===== src/rtl/lif_synapse_integrator.sv =====
`default_nettype none
// ---------------------------------------------------------------------------
// lif_synapse_integrator : weighted spike summation into a saturating 5-bit
// current with periodic decay, for the downstream LIF neuron. Rev 1.0
// ---------------------------------------------------------------------------
module lif_synapse_integrator #(
  parameter int                N_INPUTS     = 4,
  parameter int                DECAY_PERIOD = 4,
  parameter int                DECAY_SHIFT  = 2,
  parameter logic signed [3:0] WEIGHT_INIT  = 4'sd3
) (
  input  logic                clk,
  input  logic                rst_n,
  input  logic [N_INPUTS-1:0] spike_in,
  input  logic                clear,
  input  logic                wr_en,
  input  logic [1:0]          wr_addr,
  input  logic [3:0]          wr_data,
  output logic [4:0]          current_out,
  output logic                decay_tick,
  output logic [7:0]          event_count
);

  localparam int             CNT_W   = (DECAY_PERIOD > 1) ? $clog2(DECAY_PERIOD) : 1;
  localparam logic [CNT_W-1:0] CNT_MAX = CNT_W'(DECAY_PERIOD - 1);

  logic signed [3:0] weight_q [N_INPUTS];
  logic signed [3:0] weight_d [N_INPUTS];
  logic [CNT_W-1:0]  dcnt_q, dcnt_d;
  logic              decay_tick_q, decay_tick_d;
  logic [4:0]        current_q, current_d;
  logic [7:0]        event_count_q, event_count_d;

  logic signed [6:0] spike_sum;
  logic [4:0]        decay_shifted;
  logic [4:0]        decay_amt;
  logic signed [7:0] next_raw;

  always_comb begin
    for (int i = 0; i < N_INPUTS; i++) begin
      weight_d[i] = weight_q[i];
      if (wr_en && (wr_addr == 2'(i))) begin
        weight_d[i] = wr_data;
      end
    end
  end

  // Spikes always see the pre-edge weights, so a same-cycle write is not visible yet.
  always_comb begin
    spike_sum = 7'sd0;
    for (int i = 0; i < N_INPUTS; i++) begin
      if (spike_in[i]) begin
        spike_sum = spike_sum + {{3{weight_q[i][3]}}, weight_q[i]};
      end
    end
  end

  always_comb begin
    dcnt_d       = (dcnt_q == CNT_MAX) ? '0 : dcnt_q + 1'b1;
    decay_tick_d = (dcnt_q == CNT_MAX);
  end

  always_comb begin
    decay_shifted = current_q >> DECAY_SHIFT;
    decay_amt     = 5'd0;
    if (decay_tick_q && (current_q != 5'd0)) begin
      decay_amt = (decay_shifted == 5'd0) ? 5'd1 : decay_shifted;
    end
    next_raw = $signed({3'b000, current_q}) - $signed({3'b000, decay_amt})
             + {spike_sum[6], spike_sum};
  end

  always_comb begin
    current_d     = current_q;
    event_count_d = event_count_q;
    if (clear) begin
      current_d     = 5'd0;
      event_count_d = 8'd0;
    end else begin
      if (next_raw[7]) begin
        current_d = 5'd0;
      end else if (next_raw > 8'sd31) begin
        current_d = 5'd31;
      end else begin
        current_d = next_raw[4:0];
      end
      if ((|spike_in) && (event_count_q != 8'hFF)) begin
        event_count_d = event_count_q + 8'd1;
      end
    end
  end

  always_ff @(posedge clk or negedge rst_n) begin
    if (!rst_n) begin
      for (int i = 0; i < N_INPUTS; i++) begin
        weight_q[i] <= WEIGHT_INIT;
      end
      dcnt_q        <= '0;
      decay_tick_q  <= 1'b0;
      current_q     <= 5'd0;
      event_count_q <= 8'd0;
    end else begin
      for (int i = 0; i < N_INPUTS; i++) begin
        weight_q[i] <= weight_d[i];
      end
      dcnt_q        <= dcnt_d;
      decay_tick_q  <= decay_tick_d;
      current_q     <= current_d;
      event_count_q <= event_count_d;
    end
  end

  assign current_out = current_q;
  assign decay_tick  = decay_tick_q;
  assign event_count = event_count_q;

endmodule
`default_nettype wire

===== config.mk =====
export PLATFORM = ihp-sg13g2
export DESIGN_NAME = lif_synapse_integrator
export DESIGN_NICKNAME = d
export VERILOG_FILES = /design/src/rtl/lif_synapse_integrator.sv
export SDC_FILE = /design/constraint.sdc
export NUM_CORES = 1
export LEC_CHECK = 0
export CORE_ASPECT_RATIO = 1.5
export CORE_MARGIN = 20
export CORE_UTILIZATION = 60
export CTS_CLUSTER_SIZE = 7
export DETAILED_ROUTE_END_ITERATION = 7
export DONT_BUFFER_PORTS = 1
export GPL_ROUTABILITY_DRIVEN = 0
export GPL_TIMING_DRIVEN = 1
export HOLD_SLACK_MARGIN = 0.1
export MAX_ROUTING_LAYER = Metal4
export PLACE_DENSITY = 0.77
export SLEW_MARGIN = 10
export SYNTH_ARGS = -nofsm -noshare
export SYNTH_HDL_FRONTEND = slang
export SYNTH_SLANG_ARGS = --single-unit

===== constraint.sdc =====
create_clock -name clk -period 2.5 [get_ports clk]
set_input_delay 0 -clock clk [delete_from_list [all_inputs] [get_ports clk]]
set_output_delay 0 -clock clk [all_outputs]
set_load 0.05 [all_outputs]

* Word level (Yosys, flattened, before mapping) *
Cells that the tools add are included.

storage, ports and cells
  output and inout port bits = 14
  bits in registers = 32
  word-level logic and storage cells = 44
  bits of input ports = 14

cells by class
  magnitude comparators = 1
  reductions and logical operators = 11
  equal/unequal tests = 5
  add/subtract/negate cells = 7
  multiplexer cells = 12

operators by type and width
  kind                                                           number
  two-way mux 7 bit                                              4
  adder 7 bit                                                    3
  two-way mux 8 bit                                              2
  two-way mux 5 bit                                              3
  adder 6 x 7 -> 8 bit                                           1
  adder 8 x 1 -> 8 bit, second input constant                    1
  greater-than comparator 8 x 6 -> 1 bit, second input constant  1
  != test 8 bit, second input constant                           1
  equality test 2 bit, second input constant                     3
  logical AND 1 bit                                              6
  two-way mux 3 bit                                              2
  subtractor 5 x 3 -> 6 bit                                      1
  zero test 5 bit                                                1
  nonzero test 5 bit                                             1
  OR reduction 4 bit                                             1
  adder 2 x 1 -> 2 bit, second input constant                    1
  equality test 2 x 1 -> 1 bit, second input constant            1
  zero test 2 bit                                                1
  two-way mux 2 bit                                              1
  nonzero test 2 bit                                             1

* Longest topological paths before layout *
Gate-level depths: netlist of run 1.

  depth in word-level cells = 12
  mapped depth = 15
  gate-level depth less buffers = 13

* Worst setup path after synthesis of run 1 *
Ideal clock, no wire load.

  kind = register to register
  from = reg weight_q[12] (netlist bit)
  to = reg current_q[3] (netlist: current_out[3])
  required time = 2.362 ns
  library setup time = 0.138 ns
  clock period less this slack = 2.082 ns
  data arrival time = 1.944 ns
  path buffers = 0
  setup slack = 0.418 ns
  stages on the path, launching flop included = 14
  cells stage by stage = dfrbpq_1 nor2_1 a21oi_2 o21ai_1 mux2_1 a221oi_1 nand3_1 mux2_1 xnor2_1 nand3_1 a21oi_2 o21ai_1 a21o_1 a221oi_1

between the ends
  longest elaborated chain between the ends = 12

RTL lines
  element                                 line  RTL
  start, declared                         27    logic signed [3:0] weight_q [N_INPUTS];
  start signal, assigned by index         104   weight_q[i] <= weight_d[i];
  two-way mux 7 bit (*)                   52    if (spike_in[i]) begin
  adder 7 bit                             53    spike_sum = spike_sum + {{3{weight_q[i][3]}}, weight_q[i]};
  two-way mux 7 bit (*)                   52
  adder 7 bit                             53
  two-way mux 7 bit (*)                   52
  adder 7 bit                             53
  two-way mux 7 bit (*)                   52
  adder 6 x 7 -> 8 bit (*)                70    + {spike_sum[6], spike_sum};
  greater-than comparator 8 x 6 -> 1 bit  82    end else if (next_raw > 8'sd31) begin
  two-way mux 5 bit                       82
  two-way mux 5 bit (*)                   80    if (next_raw[7]) begin
  two-way mux 5 bit (*)                   76    if (clear) begin
  via current_d[3]                        31    logic [4:0] current_q, current_d;
  end signal, assigned                    108   current_q <= current_d;
  end, declared                           31

The timed path passes the listed nets; every way through them passes the cells marked *.
A chain may end at the register's enable or synchronous reset.

* Worst setup path in the final report of run 1 *
Ends and elaborated chain as after synthesis.

==> impl_metrics.yaml, run 1 <==
route:
  wl_metal2_um: 5519
  drc: 0
  wl_metal4_um: 359
  post_drt_wl_per_cell_um: 23.76
  wl_metal3_um: 3269
  routed_via_density: 6.784
  first_iter_violations: 171
  vias: 2612
  drt-pass1-iter-count: 4
  ant_nets: 0
  wl_um: 9148
synth:
  yosys_warnings: 1
  synth-xor-area-share_pct: 6.876
  seq_area_frac_synth_pct: 32.29
  netlist_instances: 355
  synth_comb_area_leader: "simple AND/OR/NAND/NOR gates"
  syn-num-nets: 369
  synth_compound_area_share_pct: 18.94
  yosys.area_share.simple_pct: 30.16
  ys.flop_type: "dfrbpq_1"
  yosysMostFrequentCell: "o21ai_1"
  synth_cell_type_count: 37
  ys_top_cells_by_area: "dfrbpq_1, o21ai_1, mux2_1, nor2_1, nand2_1"
  avgSynthCellArea_um2: 13.68
  synth_seq_cells: 32
  synthMuxAreaShare_pct: 6.390
  syn_area_mm2: 0.004855
  synth_top_area_share_pct: 32.29
  yosys.area.top_type: "dfrbpq_1"
  synthTopCellsByCount: "o21ai_1, nor2_1, dfrbpq_1, nand2_1, inv_1"
timing:
  slew_headroom_pct: 85.68
  fmax_mhz: 430.4
  final.min_clock_period_ns: 2.323
  fin_crit_sh_pct: 92.93
  fin_skew_ns: 0.008641
  rsz0062_at_grt: "no"
  drv_fanout: 0
  setup_violations: 0
  tns_ns: 0
  maxSlewViolCount: 0
  tightest_slew_ns: 0.3592
  hold_violations: 0
floorplan:
  initial_core_util_pct: 62.88
  core_mm2: 0.007722
  die-area_mm2: 0.01704
  chipHeight_um: 150.2
  io_pins: 28
  std_cell_rows: 28
  die_w_um: 113.5
  tapcell.inserted: 0
global_routing:
  grt_pass1_vias: 2384
  grt_pass1_wl_um: 14530
  grt_max_degree: 33
  overflow: 0
  grt_util_all_layers_pct: 10.78
  grt_antenna_before_repair: 0
hold_path:
  min_path_type: "in2reg"
  holdCritStartpoint: "spike_in[3]"
power_and_ir_drop:
  combPwrFrac_pct: 43.3
  seq_power_share_pct: 44.5
  powerDensity_mw_per_mm2: 390.0
  clock_power_share_pct: 12.3
  p_total_uw: 2031
  swShare_pct: 35.98
  p_leak_uw: 0.1810
  peakVddDrop_mv: 4.108
  p_sw_uw: 730.7
  p_int_uw: 1300
critical_path:
  cp-start-kind: "flip-flop"
  worstPathMaxFanout: 7
  critical_path.max_stage_delay_ns: 0.21
  rr_startpoint: "weight_q[12]"
  slowest_stage: "dfrbpq_1"
  crit_chain: "nor2_1 -> a21oi_2 -> o21ai_1 -> mux2_1 -> a221oi_1 -> buf_2 -> nand3_1 -> mux2_1 -> xnor2_1 -> nand3_1 -> a21oi_2 -> o21ai_1 -> a21o_1 -> a221oi_1"
  critPathArrivalTime_ns: 2.41
  path_class: "reg2reg"
  end_kind: "flip-flop"
  path_delay_family: "compound AO/OA/AOI/OAI gates"
  crit_buf_inv: 1
  cp.required_ns: 2.59
  startpoint: "weight_q[12]"
run:
  drv_cap: 0
placed_design:
  dp_hpwl_um: 6740
  placed_cells: 351
  dpl_cell_area_mm2: 0.004772
  portBuffers: 0
cts:
  path_clk_slew_ns: 0.04
  clockBufferDepth: 2
  numCtsBuffers: 9
  cts-root-buf: "buf_4"
  cts.sinks: 32
  h-tree-depth: 3
  clk_latency_ns: 0.22
  cts_tree: "done"
outcome:
  status: "completed"
cells_and_area:
  nets: 401
  fin_area_mm2: 0.005207
  layout.cells.non_filler: 385
  syn_to_final_growth_pct: 7.250
  diodes: 0
  drive_above_1_share_pct: 7.273
## cell families (layout without fill, tap and decap cells)
logic type / Yosys count / in the layout
AOI/OAI and AO/OA: 87 / 87
xor gates and xnor gates: 23 / 23
buffers and inverters: 34 / 64
DFF: 32 / 32
muxes: 17 / 17
and+or+nand+nor: 162 / 162
## power groups by stage
stage | Sequential (uW) | Combinational [uW] | Clock, uW
floorplan | 912 | 668 | 0
global placement | 910 | 804 | 0
detailed placement | 911 | 819 | 0
CTS | 905 | 851 | 257
global route | 915 | 966 | 279
finish | 903 | 878 | 249
## metrics by stage
step	hold WS [ns]	util [%]	setup slack (ns)
2_1_floorplan	0.05272	-	0.4181
3_3_place_gp	0.06125	61.80	0.1439
3_5_place_dp	0.05930	61.80	0.1015
4_1_cts	0.1216	66.24	0.03211
5_1_grt	0.1667	67.43	0.003048
6_report	0.1387	67.43	0.1767
## timing repair
item,in CTS,in global routing
setup buffers,0,4
endpoints found under the setup margin,0,5
gates resized for setup,0,0
hold buffers,13,0
endpoints found under the hold margin,61,0
## flip-flops by register name (all words and copies together) (netlist names)
register,flops
current_out,5
dcnt_q,2
decay_tick,1
event_count,8
weight_q,16
## worst paths after layout
kind | end | slack (ns) | depth (start not counted)
max | current_out[3] | 0.18 | 14
min | event_count[0] | 0.14 | 4
max reg2reg | current_out[3] | 0.18 | 14
min reg2reg | dcnt_q[1] | 0.27 | 1
max in group asynchronous | weight_q[2] | 1.62 | 4
min in group asynchronous | current_out[3] | 0.58 | 3
## metal layers
metal / GRT usage (%) / share of wire, % / vias to the layer above
Metal5: - / 0 / -
Metal3: 9.220 / 36 / 68
Metal4: 0.1430 / 3.9 / 0
Metal2: 23.48 / 60 / 1197
Metal1: - / - / 1347
## placed cells by master (no fill, tap or decap), types with 3 or more instances in the layout
master / Yosys / layout
a21o_1: 9 / 9
a21oi_1: 17 / 17
a21oi_2: 6 / 6
a221oi_1: 8 / 8
a22oi_1: 6 / 6
and2_1: 8 / 8
and3_1: 3 / 3
and4_1: 4 / 4
buf_1: 7 / 16
buf_2: 1 / 3
buf_4: 2 / 9
dfrbpq_1: 32 / 32
dlygate4sd3_1: 0 / 13
inv_1: 23 / 23
mux2_1: 16 / 16
nand2_1: 32 / 32
nand2b_1: 10 / 10
nand3_1: 22 / 22
nand3b_1: 6 / 6
nand4_1: 7 / 7
nor2_1: 37 / 37
nor2b_1: 3 / 3
nor3_1: 14 / 14
nor4_1: 3 / 3
o21ai_1: 39 / 39
or3_1: 4 / 4
xnor2_1: 14 / 14
xor2_1: 9 / 9
## layout make-up
cell class,instances,area [um^2]
Sequential cell,32,1568
Fill cell,404,2515
Clock buffer,9,130.6
Inverter,23,125.2
Timing Repair Buffer,32,355.6
Multi-Input combinational cell,289,3028
## worst min-delay path, cell delays in order
cell,delay (ns)
nor4_1,0.05
nor2_1,0.14
xnor2_1,0.11
nor2_1,0.03
(Power assumes the default switching activity.)
==> run 2: changes to the inputs <==
--- a/config.mk
+++ b/config.mk
@@ -16,6 +16,7 @@
 export HOLD_SLACK_MARGIN = 0.1
 export MAX_ROUTING_LAYER = Metal4
 export PLACE_DENSITY = 0.77
+export REMOVE_ABC_BUFFERS = 1
 export SLEW_MARGIN = 10
 export SYNTH_ARGS = -nofsm -noshare
 export SYNTH_HDL_FRONTEND = slang
==> run 2 against run 1 <==
Against the previous run:
- critical path depth unchanged
- global-route usage decreased by 0.38 points
- worst setup slack improved by 0.027 ns
- wire length decreased by 0.37%
- sequential cell count unchanged
- combinational power decreased by 1%
- sequential power decreased by 0.6%
- first-iteration DRC count increased by 16%
==> impl_metrics.yaml, run 2 (synthesis gave the netlist of run 1 again) <==
route:
  wl_metal2_um: 5188
  first_iter_violations: 198
  routed_via_density: 6.738
  vias: 2594
  wl_metal4_um: 660
  drt-pass1-iter-count: 4
  top_layer: "Metal4"
  ant_nets: 0
  wl_um: 9114
  post_drt_wl_per_cell_um: 23.67
  drc: 0
  wl_metal3_um: 3265
critical_path:
  end_kind: "flip-flop"
  cp.required_ns: 2.58
  cp.depth: 14
  path_delay_family: "compound AO/OA/AOI/OAI gates"
  cp-endpoint: "current_out[3]"
  critPathArrivalTime_ns: 2.37
  worstPathMaxFanout: 7
  slowest_stage: "dfrbpq_1"
  rr_startpoint: "weight_q[12]"
  cp-start-kind: "flip-flop"
  crit_buf_inv: 1
  r2r.worst_path.cells: 14
  r2r-end: "current_out[3]"
  startpoint: "weight_q[12]"
  path_class: "reg2reg"
  reg2reg_setup_slack_ns: 0.20
  critical_path.max_stage_delay_ns: 0.21
  crit_chain: "nor2_1 -> a21oi_2 -> o21ai_1 -> mux2_1 -> a221oi_1 -> buf_2 -> nand3_1 -> mux2_1 -> xnor2_1 -> nand3_1 -> a21oi_2 -> or2_2 -> o21ai_1 -> a221oi_1"
cells_and_area:
  nets: 401
  drive_above_1_share_pct: 7.792
  fill_cells: 396
  fin_area_mm2: 0.005211
  layout_common_cells: "o21ai_1, nor2_1, nand2_1, dfrbpq_1, inv_1"
  top_register: "weight_q"
  final_common_cell: "o21ai_1"
  largest_reg_flops: 16
  diodes: 0
  syn_to_final_growth_pct: 7.324
power_and_ir_drop:
  powerDensity_mw_per_mm2: 386.1
  peakVddDrop_mv: 3.117
  p_leak_uw: 0.1819
timing:
  fin_skew_ns: 0.006426
  setup_violations: 0
  final.min_clock_period_ns: 2.296
  fin_ws_ns: 0.2040
  fmax_mhz: 435.5
  fin_crit_sh_pct: 91.84
  slew_headroom_pct: 82.64
  hold_violations: 0
  maxSlewViolCount: 0
  tightest_slew_ns: 0.4352
  tns_ns: 0
  drv_fanout: 0
global_routing:
  overflow: 0
  grt_util_all_layers_pct: 10.40
  grt_pass1_vias: 2324
  grt_antenna_before_repair: 0
  grt_pass1_wl_um: 14070
  grt_max_degree: 33
cts:
  cts.sinks: 32
  h-tree-depth: 3
  ctsResizeCount: 0
  numCtsBuffers: 9
  cts-root-buf: "buf_4"
  path_clk_slew_ns: 0.04
  clockBufferDepth: 2
  cts_tree: "done"
  clk_latency_ns: 0.22
placed_design:
  dp_hpwl_um: 6693
  portBuffers: 0
  dpl_cell_area_mm2: 0.004776
  dp_slack_ns: 0.1774
floorplan:
  initial_core_util_pct: 62.88
  std_cell_rows: 28
  io_pins: 28
  chipHeight_um: 150.2
  die_w_um: 113.5
  die-area_mm2: 0.01704
  core_mm2: 0.007722
  tapcell.inserted: 0
run:
  drv_cap: 0
outcome:
  status: "completed"
hold_path:
  min_path_type: "in2reg"
## run 2: layer usage
layer	track usage, %	vias to the layer above
Metal5	-	-
Metal4	0	0
Metal3	9.264	102
Metal2	22.31	1146
Metal1	-	1346
## run 2: power breakdown
| group | internal (uW) | switching [uW] |
|---|---|---|
| clock network | 131 | 116 |
| registers | 797 | 101 |
| logic | 375 | 492 |
| total | 1300 | 709 |
## run 2: worst reg2reg max path, stage delays in order (launching register included)
cell,delay [ns]
dfrbpq_1,0.21
nor2_1,0.15
a21oi_2,0.14
o21ai_1,0.16
mux2_1,0.19
a221oi_1,0.15
buf_2,0.13
nand3_1,0.09
mux2_1,0.16
xnor2_1,0.14
nand3_1,0.13
a21oi_2,0.15
or2_2,0.15
o21ai_1,0.08
a221oi_1,0.12
## run 2: area by class of cell
type                    count  area [um^2]  share of cell area [%]
multi-input cells         289         3028                   58.11
flip-flops and latches     32         1568                   30.08
inverters                  23        125.2                   2.403
clock buffers               9        130.6                   2.507
repair buffers             32        359.3                   6.894
## run 2: through the flow
| stage | hold slack, ns | utilization, % | cells | power (uW) |
|---|---|---|---|---|
| CTS | 0.1372 | 66.28 | 373 | 1998 |
| global route | 0.1682 | 67.48 | 385 | 2141 |
| detailed placement | 0.06451 | 61.84 | 351 | 1718 |
| global placement | 0.06210 | 61.84 | 351 | 1704 |
| finish | 0.1393 | 67.48 | 385 | 2012 |
| floorplan | 0.05272 | - | 344 | 1567 |
## run 2: what timing repair did
item                                    CTS  global route
hold buffers                             13             0
hold endpoints to repair                 61             0
setup buffers                             0             4
endpoints found under the setup margin    0             5
## run 2: worst min-delay path by stage
stage                start  cells past startpoint             end
2_1_floorplan        clear                      1  current_out[0]
3_3_place_gp         clear                      1  current_out[0]
3_5_place_dp         clear                      1  current_out[2]
4_1_cts        spike_in[3]                      4  event_count[0]
5_1_grt        spike_in[3]                      4  event_count[0]
6_report       spike_in[3]                      4  event_count[0]
==> run 3: changes to the inputs <==
--- a/config.mk
+++ b/config.mk
@@ -5,6 +5,7 @@
 export SDC_FILE = /design/constraint.sdc
 export NUM_CORES = 1
 export LEC_CHECK = 0
+export ABC_AREA = 1
 export CORE_ASPECT_RATIO = 1.5
 export CORE_MARGIN = 20
 export CORE_UTILIZATION = 60
@@ -15,7 +16,7 @@
 export GPL_TIMING_DRIVEN = 1
 export HOLD_SLACK_MARGIN = 0.1
 export MAX_ROUTING_LAYER = Metal4
-export PLACE_DENSITY = 0.77
+export PLACE_DENSITY = 0.78
 export REMOVE_ABC_BUFFERS = 1
 export SLEW_MARGIN = 10
 export SYNTH_ARGS = -nofsm -noshare
==> run 3 against run 2 <==
Against the previous run:
- core utilization grew 2.0 points
- non-clock buffer count shrank 3
- via count shrank 16%
- synthesized cell count shrank 4.5%
- sequential cell count is the same
- first-iteration DRC count shrank 43%
- largest power group unchanged
==> impl_metrics.yaml, run 3 <==
power_and_ir_drop:
  seq_power_share_pct: 51.3
  p_sw_uw: 550.8
  clock_power_share_pct: 14.4
  swShare_pct: 32.20
  p_leak_uw: 0.1505
  peakVddDrop_mv: 3.167
  combPwrFrac_pct: 34.3
  powerDensity_mw_per_mm2: 367.5
  p_int_uw: 1159
floorplan:
  io_pins: 28
  chipHeight_um: 142.7
  die_w_um: 108.5
  initial_core_util_pct: 63.00
  tapcell.inserted: 0
  core_mm2: 0.006699
  die-area_mm2: 0.01548
  std_cell_rows: 26
cells_and_area:
  syn_to_final_growth_pct: 10.28
  top_register: "weight_q"
  fin_area_mm2: 0.004654
  nets: 387
  fill_cells: 340
  largest_reg_flops: 16
  final_common_cell: "nand2_1"
  layout_common_cells: "nand2_1, inv_1, nand3_1"
  drive_above_1_share_pct: 10.51
  diodes: 0
  multi_input_area_mm2: 0.002324
  seqCellArea_mm2: 0.001568
critical_path:
  path_class: "in2reg"
  crit_chain: "dlygate4sd3_1 -> inv_8 -> nor3_2 -> nand3_1 -> nand3_1 -> nand3_1 -> a21oi_2 -> inv_1 -> nand2_2 -> nand3_1 -> nand3_1 -> inv_1 -> o21ai_1 -> nand2b_1 -> nand3_1 -> nand3_1 -> a21oi_2 -> o21ai_1 -> a21oi_1 -> nor2_1"
  critPathArrivalTime_ns: 2.39
  slowest_stage: "dlygate4sd3_1"
  cp.required_ns: 2.59
  crit_buf_inv: 4
  path_delay_family: "simple AND/OR/NAND/NOR gates"
  critical_path.max_stage_delay_ns: 0.42
  cp-start-kind: "input pin"
  crit_top_cell: "nand3_1"
  end_kind: "flip-flop"
  worstPathMaxFanout: 9
synth:
  ys.flop_type: "dfrbpq_1"
  netlist_instances: 339
  seq_area_frac_synth_pct: 37.15
  yosysMostFrequentCell: "nand2_1"
  synth_top_area_share_pct: 37.15
  synth_seq_cells: 32
  synthTopCellsByCount: "nand2_1, inv_1, nand3_1"
  yosys_warnings: 1
  ys_top_cells_by_area: "dfrbpq_1, nand2_1, nand3_1, inv_1, o21ai_1"
  yosys.area.top_type: "dfrbpq_1"
  syn_area_mm2: 0.004220
  avgSynthCellArea_um2: 12.45
  synth_cell_type_count: 25
route:
  post_drt_wl_per_cell_um: 20.17
  routed_via_density: 5.881
  drc: 0
  vias: 2182
  ant_nets: 0
  wl_um: 7484
  drt-pass1-iter-count: 4
  first_iter_violations: 112
global_routing:
  grt_max_degree: 33
  grt_pass1_vias: 1997
  grt_util_all_layers_pct: 9.534
  grt_antenna_before_repair: 0
  overflow: 0
  grt_pass1_wl_um: 11740
timing:
  drv_fanout: 0
  fin_skew_ns: 0.005696
  hold_violations: 0
  setup_violations: 0
  timing.hold.ws_ns: 0.1498
  maxSlewViolCount: 0
  final.min_clock_period_ns: 2.302
  tightest_slew_ns: 0.3501
  fin_crit_sh_pct: 92.06
  fmax_mhz: 434.5
  slew_headroom_pct: 86.04
placed_design:
  dp_hpwl_um: 5481
  dpl_cell_area_mm2: 0.004137
  portBuffers: 0
cts:
  path_clk_slew_ns: 0.04
  cts.sinks: 32
  clockBufferDepth: 2
  numCtsBuffers: 9
  clk_latency_ns: 0.22
  h-tree-depth: 3
  cts-root-buf: "buf_4"
  cts_tree: "done"
outcome:
  status: "completed"
hold_path:
  min_path_type: "in2reg"
run:
  drv_cap: 0
## run 3: worst paths after layout
check | startpoint | endpoint | slack (ns) | cells after the start
min reg2reg | dcnt_q[1] | decay_tick | 0.27 | 2
max reg2reg | weight_q[12] | current_out[1] | 0.21 | 18
min in group asynchronous | rst_n | weight_q[9] | 0.32 | 1
max | spike_in[0] | current_out[1] | 0.20 | 20
max in group asynchronous | rst_n | weight_q[13] | 1.71 | 3
min | spike_in[1] | event_count[0] | 0.15 | 4
## run 3: cell families (layout without fill, tap and decap cells)
family / Yosys count / in the layout / synth area share, %
flip-flops: 32 / 32 / 37.15
AND/OR/NAND/NOR: 187 / 187 / 37.06
XOR/XNOR: 19 / 19 / 6.535
buffers and inverters: 54 / 86 / 8.469
AO/OA/AOI/OAI: 47 / 47 / 10.79
## run 3: metal layers
metal	vias up	global-route usage, %	wire length (um)
Metal1	1176	-	-
Metal2	964	21.05	4762
Metal3	42	8.141	2534
Metal4	0	0	187
Metal5	-	-	0
## run 3: power by group through the flow
stage | registers [uW] | clock network [uW] | logic (uW)
6_report | 877 | 247 | 587
5_1_grt | 885 | 270 | 658
2_1_floorplan | 869 | 0 | 439
3_3_place_gp | 884 | 0 | 507
4_1_cts | 879 | 250 | 548
3_5_place_dp | 886 | 0 | 519
## run 3: worst register-to-register path: stages (launching register included)
cell      delay, ns
dfrbpq_1       0.20
nor3_2         0.14
nand3_1        0.13
nand3_1        0.07
nand3_1        0.17
a21oi_2        0.14
inv_1          0.06
nand2_2        0.04
nand3_1        0.12
nand3_1        0.09
inv_1          0.04
o21ai_1        0.15
nand2b_1       0.11
nand3_1        0.12
nand3_1        0.08
a21oi_2        0.08
o21ai_1        0.21
a21oi_1        0.13
nor2_1         0.08
## run 3: metrics by stage
step	power (uW)	util [%]	std cells	worst slack (ns)	TNS [ns]
finish	1710	69.47	371	0.1984	0
global route	1813	69.47	371	-0.01525	-0.01525
CTS	1677	67.61	358	0.2151	0
detailed placement	1405	61.76	333	0.2263	0
global placement	1391	61.76	333	0.3180	0
floorplan	1308	-	333	0.5666	0
## run 3: what timing repair did
action / 4_1_cts / 5_1_grt
hold endpoints to repair: 61 / 0
setup buffers: 0 / 8
gates resized for setup: 0 / 8
hold buffers: 16 / 0
endpoints found under the setup margin: 0 / 5
## run 3: cell type report
class,count,area share [%]
multi-input cells,253,49.94
inverters,48,5.926
repair buffers,29,7.641
clock buffers,9,2.807
flip-flops and latches,32,33.68
